File: config.mk
export PLATFORM = asap7
export DESIGN_NAME = ppa_chunk_seq
export DESIGN_NICKNAME = d
export VERILOG_FILES = /design/src/rtl/ppa_chunk_seq.sv
export SDC_FILE = /design/constraint.sdc
export NUM_CORES = 1
export LEC_CHECK = 0
export ABC_AREA = 0
export BUFFER_PORTS_ARGS = -buffer_cell BUFx4_ASAP7_75t_R
export CELL_PAD_IN_SITES_DETAIL_PLACEMENT = 0
export CELL_PAD_IN_SITES_GLOBAL_PLACEMENT = 1
export CORE_ASPECT_RATIO = 0.8
export CORE_MARGIN = 1
export CORE_UTILIZATION = 43
export CORNER = TC
export CTS_CLUSTER_DIAMETER = 30
export CTS_CLUSTER_SIZE = 16
export DETAILED_ROUTE_END_ITERATION = 8
export HOLD_SLACK_MARGIN = 3.0
export PLACE_DENSITY_LB_ADDON = 0.05
export SLEW_MARGIN = 20
export SYNTH_ARGS = -nofsm -noshare
export SYNTH_HDL_FRONTEND = slang
export SYNTH_SLANG_ARGS = --single-unit
File: constraint.sdc
# times in ps, capacitances in fF
create_clock -name clk -period 282 [get_ports clk]
set_input_delay 42.3 -clock clk [delete_from_list [all_inputs] [get_ports clk]]
set_output_delay 42.3 -clock clk [all_outputs]
set_load 5 [all_outputs]
File: src/rtl/ppa_chunk_seq.sv
// Chunked wide adder sequencer: feeds one DATA_WIDTH-bit slice per cycle to a shared
// prefix adder, LS chunk first, rippling the chunk carry through a carry register.
module ppa_chunk_seq #(
    parameter int DATA_WIDTH = 8,
    parameter int NUM_CHUNKS = 4,
    parameter int TOTAL_WIDTH = DATA_WIDTH * NUM_CHUNKS
) (
    input  logic                   clk,
    input  logic                   rst,
    input  logic                   in_valid,
    output logic                   in_ready,
    input  logic [TOTAL_WIDTH-1:0] in_a,
    input  logic [TOTAL_WIDTH-1:0] in_b,
    input  logic                   in_cin,
    output logic                   out_valid,
    input  logic                   out_ready,
    output logic [TOTAL_WIDTH-1:0] out_sum,
    output logic                   out_cout,
    output logic                   busy,
    output logic [DATA_WIDTH-1:0]  adder_a,
    output logic [DATA_WIDTH-1:0]  adder_b,
    output logic                   adder_cin,
    input  logic [DATA_WIDTH-1:0]  adder_sum,
    input  logic                   adder_cout
);

    // state | meaning
    // IDLE  | waiting for operands, in_ready high
    // RUN   | one chunk per cycle through the shared adder
    // DONE  | result presented until out_ready
    typedef enum logic [1:0] {
        IDLE = 2'd0,
        RUN  = 2'd1,
        DONE = 2'd2
    } state_t;

    localparam int KW = (NUM_CHUNKS > 1) ? $clog2(NUM_CHUNKS) : 1;
    localparam logic [KW-1:0] K_LAST = KW'(NUM_CHUNKS - 1);

    state_t                 state_q, state_d;
    logic [KW-1:0]          k_q, k_d;
    logic [TOTAL_WIDTH-1:0] a_q, a_d;
    logic [TOTAL_WIDTH-1:0] b_q, b_d;
    logic [TOTAL_WIDTH-1:0] sum_q, sum_d;
    logic                   carry_q, carry_d;

    always_ff @(posedge clk) begin
        if (rst) begin
            state_q <= IDLE;
            k_q     <= '0;
            a_q     <= '0;
            b_q     <= '0;
            sum_q   <= '0;
            carry_q <= 1'b0;
        end else begin
            state_q <= state_d;
            k_q     <= k_d;
            a_q     <= a_d;
            b_q     <= b_d;
            sum_q   <= sum_d;
            carry_q <= carry_d;
        end
    end

    always_comb begin
        state_d   = state_q;
        k_d       = k_q;
        a_d       = a_q;
        b_d       = b_q;
        sum_d     = sum_q;
        carry_d   = carry_q;
        in_ready  = 1'b0;
        out_valid = 1'b0;
        out_sum   = '0;
        out_cout  = 1'b0;
        busy      = 1'b0;
        adder_a   = '0;
        adder_b   = '0;
        adder_cin = 1'b0;

        unique case (state_q)
            IDLE: begin
                in_ready = 1'b1;
                if (in_valid) begin
                    a_d     = in_a;
                    b_d     = in_b;
                    carry_d = in_cin;
                    k_d     = '0;
                    state_d = RUN;
                end
            end
            RUN: begin
                busy      = 1'b1;
                adder_cin = carry_q;
                // constant-index slice mux keeps the chunk select free of variable part-selects
                for (int i = 0; i < NUM_CHUNKS; i++) begin
                    if (k_q == KW'(i)) begin
                        adder_a = a_q[i*DATA_WIDTH +: DATA_WIDTH];
                        adder_b = b_q[i*DATA_WIDTH +: DATA_WIDTH];
                        sum_d[i*DATA_WIDTH +: DATA_WIDTH] = adder_sum;
                    end
                end
                carry_d = adder_cout;
                if (k_q == K_LAST) begin
                    state_d = DONE;
                end else begin
                    k_d = k_q + 1'b1;
                end
            end
            DONE: begin
                busy      = 1'b1;
                out_valid = 1'b1;
                out_sum   = sum_q;
                out_cout  = carry_q;
                if (out_ready) begin
                    k_d     = '0;
                    state_d = IDLE;
                end
            end
            default: begin
                state_d = IDLE;
            end
        endcase
    end

endmodule

## After elaboration in Yosys (flattened, before gate mapping)

Index checks and enable logic that the tools add are counted.

| storage, ports and cells | value |
|---|---|
| bits of input ports | 78 |
| output and inout bits | 53 |
| bits in registers | 101 |
| word-level logic and storage cells | 57 |

| cells by class | value |
|---|---|
| reductions and logical operators | 13 |
| muxes and demuxes | 25 |
| add/sub/neg operators | 1 |
| eq/ne operators | 9 |

Operator list:

| cell | number |
|---|---|
| $mux W8 | 10 |
| $mux W32 | 1 |
| $pmux W2 S3 | 2 |
| $reduce_and A2 Y1 | 6 |
| $mux W2 | 5 |
| $ne A2 B2 Y1 const B | 4 |
| $eq A2 B2 Y1 const B | 3 |
| $mux W1 | 6 |
| $eq A2 B1 Y1 const B | 2 |
| $logic_not A2 Y1 | 2 |
| $reduce_and A4 Y1 | 1 |
| $reduce_and A3 Y1 | 1 |
| $reduce_bool A3 Y1 | 1 |
| $add A2 B1 Y2 const B | 1 |
| $pmux W1 S2 | 1 |
| $reduce_bool A2 Y1 | 1 |
| $reduce_or A2 Y1 | 1 |

## Logic depth before layout (Yosys ltp)

Gate-level depths: netlist of run 1.

| logic depth | value |
|---|---|
| depth after elaboration | 6 |
| gate-level depth with buffers | 7 |
| mapped depth without buffers | 4 |

## Worst setup path before layout of run 1

OpenSTA, ideal clock, no wires.

| path | value |
|---|---|
| path type | register to output |
| from | register state_q[0] |
| to | output port adder_a[0] |
| stages on the path, launching flop included | 6 |
| data required time | 239.7 ps |
| slack | 38.2 ps |
| arrival | 201.5 ps |
| buffers on the path | 2 |
| cells stage by stage | DFFHQNx1 -> BUFx6f -> INVx1 -> AND2x2 -> BUFx2 -> OA21x2 |

| between the ends | value |
|---|---|
| cells in the longest elaborated chain, start to end | 2 |

Ends and longest elaborated chain:

| item | line | text |
|---|---|---|
| start: declaration | 40 | `state_t state_q, state_d;` |
| start signal: assignment | 56 | `state_q <= state_d;` |
| $eq A2 B1 Y1 | 81 | `unique case (state_q)` |
| $mux W8 | 81 |  |
| end: declaration | 20 | `output logic [DATA_WIDTH-1:0] adder_a,` |

No other way between the ends.

## Worst setup path after layout of run 1

| path | value |
|---|---|
| from | register k_q[0] |
| to | output port adder_b[5] |

| between the ends | value |
|---|---|
| cells in the longest elaborated chain, start to end | 6 |

Ends and longest elaborated chain:

| item | line | text |
|---|---|---|
| start: declaration | 41 | `logic [KW-1:0] k_q, k_d;` |
| start signal: assignment | 57 | `k_q <= k_d;` |
| $logic_not A2 Y1 | 97 | `if (k_q == KW'(i)) begin` |
| $mux W8 (3 in a row) | 97 |  |
| $mux W8 (*) | 97 |  |
| $mux W8 (*) | 81 |  |
| end: declaration | 21 | `output logic [DATA_WIDTH-1:0] adder_b,` |

Every way passes the cells marked *; elsewhere a longest branch is shown, timed or not.

==> run_results.csv, run 1 <==
group,metric,value,unit
sta,hold_slack,11.0,ps
finish,final_nets,737,
global_route,grt_pass1_wl,2.50,mm
logic_synthesis,ys.flop_type,"DFFHQNx1",
clocking,clk_pin_slew,29,ps
finish,multi_input_area,35.6,µm²
logic_synthesis,synth.top_cells.by_count,"OA211x2, DFFHQNx1, NAND2x1, INVx1, NOR2x1",
flow_run,cap_violations,0,
critical_path,endpoint_kind,"output pin",
sta,worst_slack,-41.2,ps
logic_synthesis,synth_cells,524,
detailed_routing,wl_per_cell,2.20,µm
floorplanning,start_util,44.5,%
pwr,vdd_drop_max,4.64,mV
min_path,holdPathEnd,"b_q[23]$_SDFFE_PP0P_",
finish,seq_area,29.5,µm²
finish,fillers,846,
logic_synthesis,synth.ff_latch_count,101,
floorplanning,core-area,157,µm²
detailed_routing,drtPass1Iterations,4,
logic_synthesis,synthTopCellsByArea,"DFFHQNx1, OA211x2, NAND2x1",
min_path,hold_class,"input pin to flip-flop",
critical_path,rr_startpoint,"k_q[0]$_SDFFE_PP0P_",
floorplanning,die_x,16.3,µm
detailed_routing,vias,5311,
logic_synthesis,synthArstFlopShare,0,%
critical_path,startpoint_type,"flip-flop",
global_route,track_usage,8.96,%
placed_design,gp_congestion,0.540,
placed_design,dp.cells,703,
detailed_routing,drc,0,
floorplanning,die-area,218,µm²
detailed_routing,dr_wl_m4,154,µm
critical_path,critPathSlowestCell,"DFFHQNx2",
sta,period_needed,323,ps
critical_path,regToRegSetupSlack,0.6,ps
floorplanning,die_y,13.4,µm
finish,syn2layout_area_growth,33.0,%
run_status,failed_checks,"setup timing",
critical_path,worstRegToRegCells,8,
floorplanning,io_pins,131,
sta,finalHoldViolCount,0,
sta,final_max_slew_viol_count,0,
placed_design,portBuffers,130,
clocking,clk_latency,66,ps
placed_design,post-dp-hpwl,1.09,mm
critical_path,cp.arrival,281,ps
global_route,grt_max_degree,49,
logic_synthesis,yosysMostFrequentCell,"OA211x2",
min_path,worstHoldStart,"in_b[23]",
clocking,cts_buffers,9,
detailed_routing,drtIter0Drc,120,
clocking,ctsLongestPathBuffers,2,
logic_synthesis,yosysWarnings,1,
sta,skew,4.09,ps
detailed_routing,drt-vias-per-instance,7.12,
critical_path,worstSetupPathType,"flip-flop to output pin",
sta,rsz0062_at_grt,"yes",
detailed_routing,routed_wl,1.64,mm
run_status,outcome,"finished with violations",
global_route,grt_pass1_vias,5032,
logic_synthesis,synth_top_area_share,42.1,%
logic_synthesis,yosysTopAreaCell,"DFFHQNx1",
clocking,htreeDepth,3,
logic_synthesis,yosysSeqAreaShare,42.1,%
clocking,clkSinkCount,101,
logic_synthesis,synth.avg_cell_area,0.134,µm²
detailed_routing,postRouteAntennaNets,0,
clocking,cts_tree,"done",
critical_path,crit_chain,"BUFx6f, BUFx6f, NAND2x1, OA211x2, OA21x2, BUFx4",
floorplanning,rows,41,
finish,final_util,59.2,%
finish,diodes,0,
logic_synthesis,synth.distinct_cells,24,
logic_synthesis,synth_area,70.0,µm²
sta,period_share,115,%
clocking,root_buffer,"BUFx4",
pwr,power.leakage,100,nW
critical_path,worstPathMaxFanout,9,
detailed_routing,wl_m2,694,µm
finish,layout-drive-gt1-share,58.7,%
min_path,holdPathStages,2,
sta,max_freq,3.09,GHz
critical_path,reg2reg_to,"sum_q[16]$_SDFFE_PP0P_",
global_route,globalRoute.totalOverflow,0,
critical_path,crit_path_max_incr_delay,66,ps
pwr,p_per_area,10300,mW/mm²
logic_synthesis,syn-num-nets,602,
sta,tightest_slew,76.4,ps
finish,instances_no_fill,746,
sta,max_slew_margin,76.1,%
critical_path,crit_top_cell,"BUFx6f",
critical_path,worstPathRequired,240,ps
sta,setup_violations,51,
detailed_routing,wl_m3,721,µm
-- state kept, by name, summed over array words and instances (netlist names) --
name	flops
state_q	2
carry_q	1
b_q	32
a_q	32
sum_q	32
k_q	2
-- through the flow --
stage	power, mW	area, µm²	TNS, ps	worst slack (ps)
floorplan	0.635	70.0	0	38.2
global placement	0.682	82.8	0	31.0
detailed placement	0.683	82.8	0	28.4
CTS	0.952	90.9	-1352	-43.0
global route	0.984	93.1	-1955	-52.1
finish	0.959	93.1	-1286	-41.2
-- placed cells by master, fill, tap and decap left out, types with 2 or more instances in the layout --
cell and count:
AND2x2 2, AO21x1 34, BUFx10 5, BUFx12f 8, BUFx2 5, BUFx3 15, BUFx4 98, BUFx4f 5
BUFx6f 54, DFFHQNx1 99, DFFHQNx2 2, INVx1 34, INVx2 3, INVx3 2, NAND2x1 96, NAND2x2 5
NOR2x1 3, NOR2x2 34, OA211x2 130, OA21x2 18, OR4x1 4
-- how the worst max path moves through the flow --
stage                            start                     end  slack, ps  cells after the start
2_1_floorplan  state_q[0]$_SDFFE_PP0P_              adder_a[0]         38                      5
3_3_place_gp       k_q[0]$_SDFFE_PP0P_  sum_q[19]$_SDFFE_PP0P_         31                      6
3_5_place_dp       k_q[0]$_SDFFE_PP0P_   sum_q[4]$_SDFFE_PP0P_         28                      6
4_1_cts            k_q[0]$_SDFFE_PP0P_              adder_b[3]        -43                      5
5_1_grt            k_q[0]$_SDFFE_PP0P_              adder_b[5]        -52                      6
6_report           k_q[0]$_SDFFE_PP0P_              adder_b[5]        -41                      6
-- layout make-up --
class	instances	share of cell area [%]
multi-input combinational	332	38.3
clock buffer	15	2.18
clock inverter	1	0.0783
sequential	101	31.7
inverter	39	1.97
tap	82	2.57
timing repair buffer	176	23.3
-- report_power, final --
part	switching, mW	internal [mW]	leakage [nW]
clock	0.138	0.137	2.75
sequential	0.0201	0.456	22.8
combinational	0.0893	0.117	74.4
total	0.248	0.711	100
-- logic make-up after synthesis --
family                 share of synthesized area, %
AND/OR/NAND/NOR                                18.7
flip-flops                                     42.1
AO/OA/AOI/OAI                                  29.3
buffers and inverters                          10.0
-- routing by layer --
metal	vias to the layer above	share of wire [%]	GRT usage [%]
M2	2866	42	21.9
M4	76	9.4	3.73
M1	2082	-	-
M6	0	0	0
M5	0	4.2	2.71
M3	287	44	15.9
M7	-	0	0
-- critical path: cells and delay by family, from the launching register on --
kind | cells | cell delay [ps]
buffers and inverters | 3 | 78
AOI/OAI and AO/OA | 2 | 60
and+or+nand+nor | 1 | 9
DFF | 1 | 66
-- repair_timing --
item                                    CTS  global route
gates resized for setup                 126            37
endpoints found under the setup margin   53            53
gates cloned                              3             3
hold endpoints to repair                  2             1
setup buffers                            13            10
hold buffers                              1             2
pin swaps                                 3             2
(Power assumes the default switching activity.)
==> inputs of run 2 (changes only) <==
==> constraint.sdc (replaced) <==
# times in ps, capacitances in fF
create_clock -name clk -period 282 [get_ports clk]
set_input_delay 56.4 -clock clk [delete_from_list [all_inputs] [get_ports clk]]
set_output_delay 56.4 -clock clk [all_outputs]
set_load 5 [all_outputs]
==> run 2 against run 1 <==
Compared with the run above:
- the flow still finishes with violations (setup timing)
- maximum frequency is 3.6% lower
- clock power is 8.0% higher
- first-iteration DRC count is 21% lower
- critical endpoint is now adder_a[1]
- largest cell class unchanged
==> run_results.csv, run 2 (synthesized netlist as in run 1, its figures left out) <==
group,metric,value,unit
run_status,outcome,"finished with violations",
run_status,failed_checks,"setup timing",
detailed_routing,drtIter0Drc,95,
detailed_routing,routed_wl,1.70,mm
floorplanning,start_util,44.5,%
clocking,clkSinkCount,101,
finish,reg_top3,"a_q (32), b_q (32), sum_q (32)",
critical_path,regToRegSetupSlack,1,ps
critical_path,endpoint_kind,"output pin",
global_route,globalRoute.totalOverflow,0,
critical_path,startpoint_type,"flip-flop",
placed_design,place_area,82.8,µm²
global_route,grt_max_degree,54,
placed_design,post-place-ws,19.2,ps
finish,diodes,0,
sta,setup_tns,-1704,ps
detailed_routing,drt-vias-per-instance,7.34,
detailed_routing,drtPass1Iterations,4,
placed_design,post-dp-hpwl,1.12,mm
finish,layout_commonest_cell,"OA211x2",
placed_design,portBuffers,130,
clocking,clk_pin_slew,29,ps
critical_path,critPathBufInv,3,
global_route,grt_pass1_vias,5134,
critical_path,worstSetupPathType,"flip-flop to output pin",
sta,max_freq,2.98,GHz
pwr,p_sw,0.267,mW
pwr,pwr-share-seq,48.3,%
clocking,root_buffer,"BUFx4",
sta,max_slew_margin,76.1,%
finish,final_area,94.0,µm²
finish,syn2layout_area_growth,34.3,%
detailed_routing,dr_wl_m4,181,µm
floorplanning,die-area,218,µm²
sta,period_needed,335,ps
detailed_routing,wl_m2,709,µm
detailed_routing,postRouteAntennaNets,0,
pwr,vdd_drop_max,4.66,mV
clocking,htreeDepth,3,
critical_path,path_delay_family,"buffers and inverters",
pwr,power_frac_clock,30.1,%
floorplanning,die_x,16.3,µm
clocking,cts_buffers,9,
critical_path,crit_top_cell,"BUFx6f",
detailed_routing,drc,0,
floorplanning,rows,41,
sta,period_share,119,%
sta,finalHoldViolCount,0,
sta,rsz0062_at_grt,"yes",
flow_run,cap_violations,0,
clocking,cts_tree,"done",
critical_path,critPathSlowestCell,"DFFHQNx2",
finish,fillers,829,
min_path,holdPathEnd,"state_q[1]$_SDFFE_PP0P_",
floorplanning,die_y,13.4,µm
detailed_routing,vias,5465,
sta,tightest_slew,76.6,ps
critical_path,worstPathRequired,226,ps
sta,hold_slack,22.3,ps
min_path,holdPathStages,3,
clocking,ctsLongestPathBuffers,2,
finish,final_nets,736,
pwr,sw_frac_of_total,27.0,%
sta,final_max_slew_viol_count,0,
sta,worst_slack,-53.1,ps
floorplanning,core-area,157,µm²
finish,layout_common_cells,"OA211x2, DFFHQNx1, NAND2x1",
critical_path,cp.arrival,279,ps
critical_path,rr_startpoint,"state_q[1]$_SDFFE_PP0P_",
pwr,p_per_area,10500,mW/mm²
critical_path,reg2reg_to,"b_q[5]$_SDFFE_PP0P_",
finish,layout-drive-gt1-share,58.7,%
placed_design,gp_congestion,0.548,
detailed_routing,wl_per_cell,2.28,µm
critical_path,crit_path_max_incr_delay,66,ps
critical_path,crit_chain,"BUFx6f, BUFx12f, NAND2x1, OA211x2, OA21x2, BUFx6f",
sta,setup_violations,52,
clocking,clk_latency,66,ps
floorplanning,io_pins,131,
sta,skew,4.04,ps
min_path,hold_class,"input pin to flip-flop",
detailed_routing,wl_m3,723,µm
global_route,track_usage,9.52,%
critical_path,worstRegToRegCells,7,
pwr,power.leakage,103,nW
pwr,internal-power,0.721,mW
critical_path,worstPathMaxFanout,8,
pwr,pwr-share-comb,21.6,%
min_path,worstHoldStart,"rst",
global_route,grt_pass1_wl,2.62,mm
==> run 2: repair_timing <==
action | CTS | global route
gates resized for setup | 183 | 8
endpoints found under the hold margin | 0 | 1
setup buffers | 10 | 4
hold buffers | 0 | 1
endpoints found under the setup margin | 53 | 76
gates cloned | 11 | 0
pin swaps | 17 | 13
==> run 2: metrics by stage <==
step / cells / utilization (%) / total power [mW]
finish: 745 / 59.8 / 0.988
global route: 745 / 59.8 / 1.01
CTS: 743 / 59.4 / 0.988
detailed placement: 706 / 52.7 / 0.683
global placement: 706 / 52.7 / 0.682
floorplan: 524 / - / 0.635
==> run 2: cell type report <==
type | count | area [µm²] | area share [%]
Sequential cell | 101 | 29.5 | 31.3
Timing Repair Buffer | 175 | 22.3 | 23.7
Tap cell | 82 | 2.39 | 2.54
Clock inverter | 4 | 0.394 | 0.419
Multi-Input combinational cell | 332 | 35.8 | 38.0
Clock buffer | 12 | 1.91 | 2.03
Inverter | 39 | 1.84 | 1.95
==> run 2: worst max path at each step <==
stage / startpoint / endpoint / slack, ps / cells past startpoint
after floorplan: state_q[0]$_SDFFE_PP0P_ / adder_a[0] / 24 / 5
after global placement: k_q[0]$_SDFFE_PP0P_ / adder_b[7] / 21 / 5
after detailed placement: k_q[0]$_SDFFE_PP0P_ / adder_b[0] / 19 / 5
after CTS: k_q[0]$_SDFFE_PP0P_ / adder_a[3] / -53 / 6
after global routing: k_q[0]$_SDFFE_PP0P_ / adder_b[7] / -64 / 6
final: k_q[0]$_SDFFE_PP0P_ / adder_a[1] / -53 / 6
==> run 2: power by group through the flow <==
stage | combinational [mW] | clock [mW] | sequential, mW
finish | 0.214 | 0.297 | 0.477
global route | 0.223 | 0.313 | 0.478
CTS | 0.212 | 0.300 | 0.477
detailed placement | 0.191 | 0 | 0.492
global placement | 0.190 | 0 | 0.492
floorplan | 0.145 | 0 | 0.490
==> run 2: tightest hold or removal path: stages <==
cell and delay, ps:
BUFx2 13, BUFx4 25, NOR2x2 11
==> run 2: routing by layer <==
layer | part of all wire [%] | global-route usage [%]
M7 | 0 | 0
M6 | 0 | 0
M5 | 4.7 | 3.39
M4 | 11 | 3.85
M3 | 43 | 16.4
M2 | 42 | 23.5
==> inputs of run 3 (changes only) <==
ABC_AREA = 1   (was 0)
CORE_ASPECT_RATIO = 0.75   (was 0.8)
CTS_CLUSTER_DIAMETER = 25   (was 30)
==> run 3 against run 2 <==
Compared with the run above:
- the run still ends with setup timing unresolved
- synthesized cell count rose by 0.57%
- clock-buffer cell count shrank 1
- synthesized area is 3.2% higher
- via count decreased by 5.5%
- combinational power fell by 5%
- global-route usage shrank 0.48 points
- non-clock buffer count shrank 5
- setup slack improved by 12 ps
- sequential power about the same
==> run_results.csv, run 3 <==
group,metric,value,unit
run_status,outcome,"finished with violations",
run_status,failed_checks,"setup timing",
finish,final_area,94.8,µm²
clocking,htreeDepth,3,
critical_path,worstPathRequired,226,ps
floorplanning,start_util,43.8,%
logic_synthesis,ys.flop_type,"DFFHQNx1",
pwr,power_frac_clock,25.2,%
logic_synthesis,synth.distinct_cells,25,
clocking,clkSinkCount,101,
floorplanning,die-area,224,µm²
pwr,power.leakage,99.7,nW
critical_path,crit_top_cell,"BUFx6f",
detailed_routing,drt-vias-per-instance,6.85,
floorplanning,core-area,165,µm²
logic_synthesis,synth_cells,527,
sta,final_max_slew_viol_count,0,
logic_synthesis,synth.top_cells.by_count,"DFFHQNx1, AOI21x1, NOR2x1, OA21x2, INVx1",
detailed_routing,routed_wl,1.64,mm
finish,fillers,850,
detailed_routing,drc,0,
min_path,hold_class,"input pin to flip-flop",
critical_path,cp.arrival,267,ps
finish,layout-drive-gt1-share,48.1,%
clocking,root_buffer,"BUFx4",
logic_synthesis,synth_top_area_share,40.8,%
pwr,internal-power,0.637,mW
placed_design,gp_congestion,0.539,
sta,finalHoldViolCount,0,
clocking,clk_pin_slew,30,ps
global_route,grt_max_degree,38,
critical_path,endpoint_kind,"output pin",
pwr,pwr-share-comb,22.2,%
sta,setup_violations,47,
placed_design,post-dp-hpwl,1.21,mm
global_route,grt_pass1_vias,4857,
placed_design,portBuffers,130,
floorplanning,die_y,13.2,µm
pwr,power,0.912,mW
sta,period_needed,323,ps
critical_path,startpoint_type,"flip-flop",
detailed_routing,postRouteAntennaNets,0,
finish,diodes,0,
clocking,cts_buffers,9,
global_route,grt_pass1_wl,2.57,mm
logic_synthesis,syn-num-nets,605,
logic_synthesis,synth.avg_cell_area,0.137,µm²
sta,max_slew_margin,66.3,%
critical_path,crit_path_max_incr_delay,60,ps
finish,final_nets,745,
logic_synthesis,synth.ff_latch_count,101,
critical_path,critPathSlowestCell,"DFFHQNx1",
floorplanning,io_pins,131,
logic_synthesis,synthArstFlopShare,0,%
finish,layout_commonest_cell,"DFFHQNx1",
critical_path,worstPathMaxFanout,9,
pwr,vdd_drop_max,3.76,mV
detailed_routing,wl_m2,758,µm
global_route,globalRoute.totalOverflow,0,
global_route,track_usage,9.04,%
detailed_routing,wl_m3,680,µm
pwr,p_sw,0.275,mW
clocking,clk_latency,67,ps
finish,syn2layout_area_growth,31.3,%
critical_path,crit_chain,"BUFx3, NAND2x2, BUFx6f, OA22x2, AOI21x1, BUFx6f",
logic_synthesis,yosysWarnings,1,
detailed_routing,dr_wl_m4,132,µm
detailed_routing,vias,5164,
logic_synthesis,yosysSeqAreaShare,40.8,%
pwr,sw_frac_of_total,30.1,%
sta,max_freq,3.09,GHz
logic_synthesis,yosysTopAreaCell,"DFFHQNx1",
floorplanning,rows,41,
floorplanning,die_x,17.0,µm
sta,skew,4.63,ps
flow_run,cap_violations,0,
pwr,p_per_area,9610,mW/mm²
finish,instances_no_fill,754,
critical_path,critPathBufInv,3,
finish,reg_top3,"a_q (32), b_q (32), sum_q (32)",
critical_path,path_delay_family,"buffers and inverters",
clocking,ctsLongestPathBuffers,2,
placed_design,dp.cells,721,
logic_synthesis,synthTopCellsByArea,"DFFHQNx1, AOI21x1, OA21x2",
logic_synthesis,yosysMostFrequentCell,"DFFHQNx1",
critical_path,worstSetupPathType,"flip-flop to output pin",
detailed_routing,wl_per_cell,2.18,µm
placed_design,place_area,86.1,µm²
detailed_routing,drtIter0Drc,70,
finish,layout_common_cells,"DFFHQNx1, AOI21x1, BUFx4",
pwr,pwr-share-seq,52.5,%
detailed_routing,drtPass1Iterations,4,
sta,period_share,115,%
sta,rsz0062_at_grt,"yes",
sta,worst_slack,-41.4,ps
clocking,cts_tree,"done",
logic_synthesis,synth_area,72.2,µm²
clocking,hold_buffers,0,
sta,tightest_slew,108,ps
run 3: cell types whose count changed after synthesis, sizes merged, moves of 7 or more:
cell and change:
BUF -10, AND2 +7, OA21 +47, AOI21 +87, AND3 +27, INV +11, OAI21 +32, OA211 -130
NOR2 +30, AO21 -30, AOI22 +16, OA22 +16, NAND2 -96
run 3: layer usage:
layer | track usage [%] | part of all wire (%)
M2 | 23.8 | 46
M3 | 14.8 | 41
M7 | 0 | 0
M5 | 3.06 | 4.4
M4 | 3.35 | 8.0
M6 | 0 | 0
run 3: area by class of cell:
cell class | instances | area, µm² | share of cell area (%)
Clock buffer | 11 | 1.20 | 1.26
Multi-Input combinational cell | 335 | 38.1 | 40.2
Timing Repair Buffer | 170 | 20.8 | 22.0
Clock inverter | 5 | 0.408 | 0.431
Inverter | 50 | 2.41 | 2.54
Sequential cell | 101 | 29.5 | 31.1
Tap cell | 82 | 2.39 | 2.52
run 3: worst paths after layout:
| kind | start | endpoint | slack, ps | depth (start not counted) |
|---|---|---|---|---|
| hold / removal | in_a[11] | a_q[11]$_SDFFE_PP0P_ | 14 | 3 |
| hold reg to reg | b_q[24]$_SDFFE_PP0P_ | b_q[24]$_SDFFE_PP0P_ | 52 | 1 |
| setup / recovery | k_q[0]$_SDFFE_PP0P_ | adder_a[4] | -41 | 6 |
| setup reg to reg | k_q[0]$_SDFFE_PP0P_ | sum_q[19]$_SDFFE_PP0P_ | 26 | 7 |
run 3: what timing repair did:
item,CTS,global route
pin swaps,22,2
cloned,7,0
setup endpoints to repair,51,52
setup buffers,9,2
resized for setup,146,28
run 3: cells by family (layout without fill, tap and decap cells):
group | count (synthesis) | count (layout) | share of synthesized area, %
compound gates | 222 | 222 | 35.7
simple gates | 112 | 113 | 14.2
flops | 101 | 101 | 40.8
buf+inv | 92 | 236 | 9.32
run 3: worst reg2reg max path, stage by stage, from the launching register on:
cell and delay [ps]:
DFFHQNx1 60, BUFx3 30, NAND2x2 17, BUFx3 24
BUFx3 20, NOR2x2 36, AND2x2 38, OA21x2 21
run 3: power by group through the flow:
stage | registers (mW) | clock network, mW | logic (mW)
finish | 0.479 | 0.230 | 0.203
global route | 0.481 | 0.246 | 0.212
CTS | 0.478 | 0.235 | 0.203
detailed placement | 0.496 | 0 | 0.188
global placement | 0.496 | 0 | 0.188
floorplan | 0.493 | 0 | 0.142
run 3: through the flow:
step / utilization [%] / hold slack (ps) / TNS [ps] / setup slack (ps)
final: 57.5 / 13.5 / -1568 / -41.4
after global routing: 57.5 / 7.90 / -2142 / -52.9
after global placement: 52.2 / 52.7 / 0 / 11.0
after floorplan: - / 51.3 / 0 / 20.8
after CTS: 56.6 / 11.5 / -1599 / -42.5
after detailed placement: 52.2 / 53.4 / 0 / 6.55
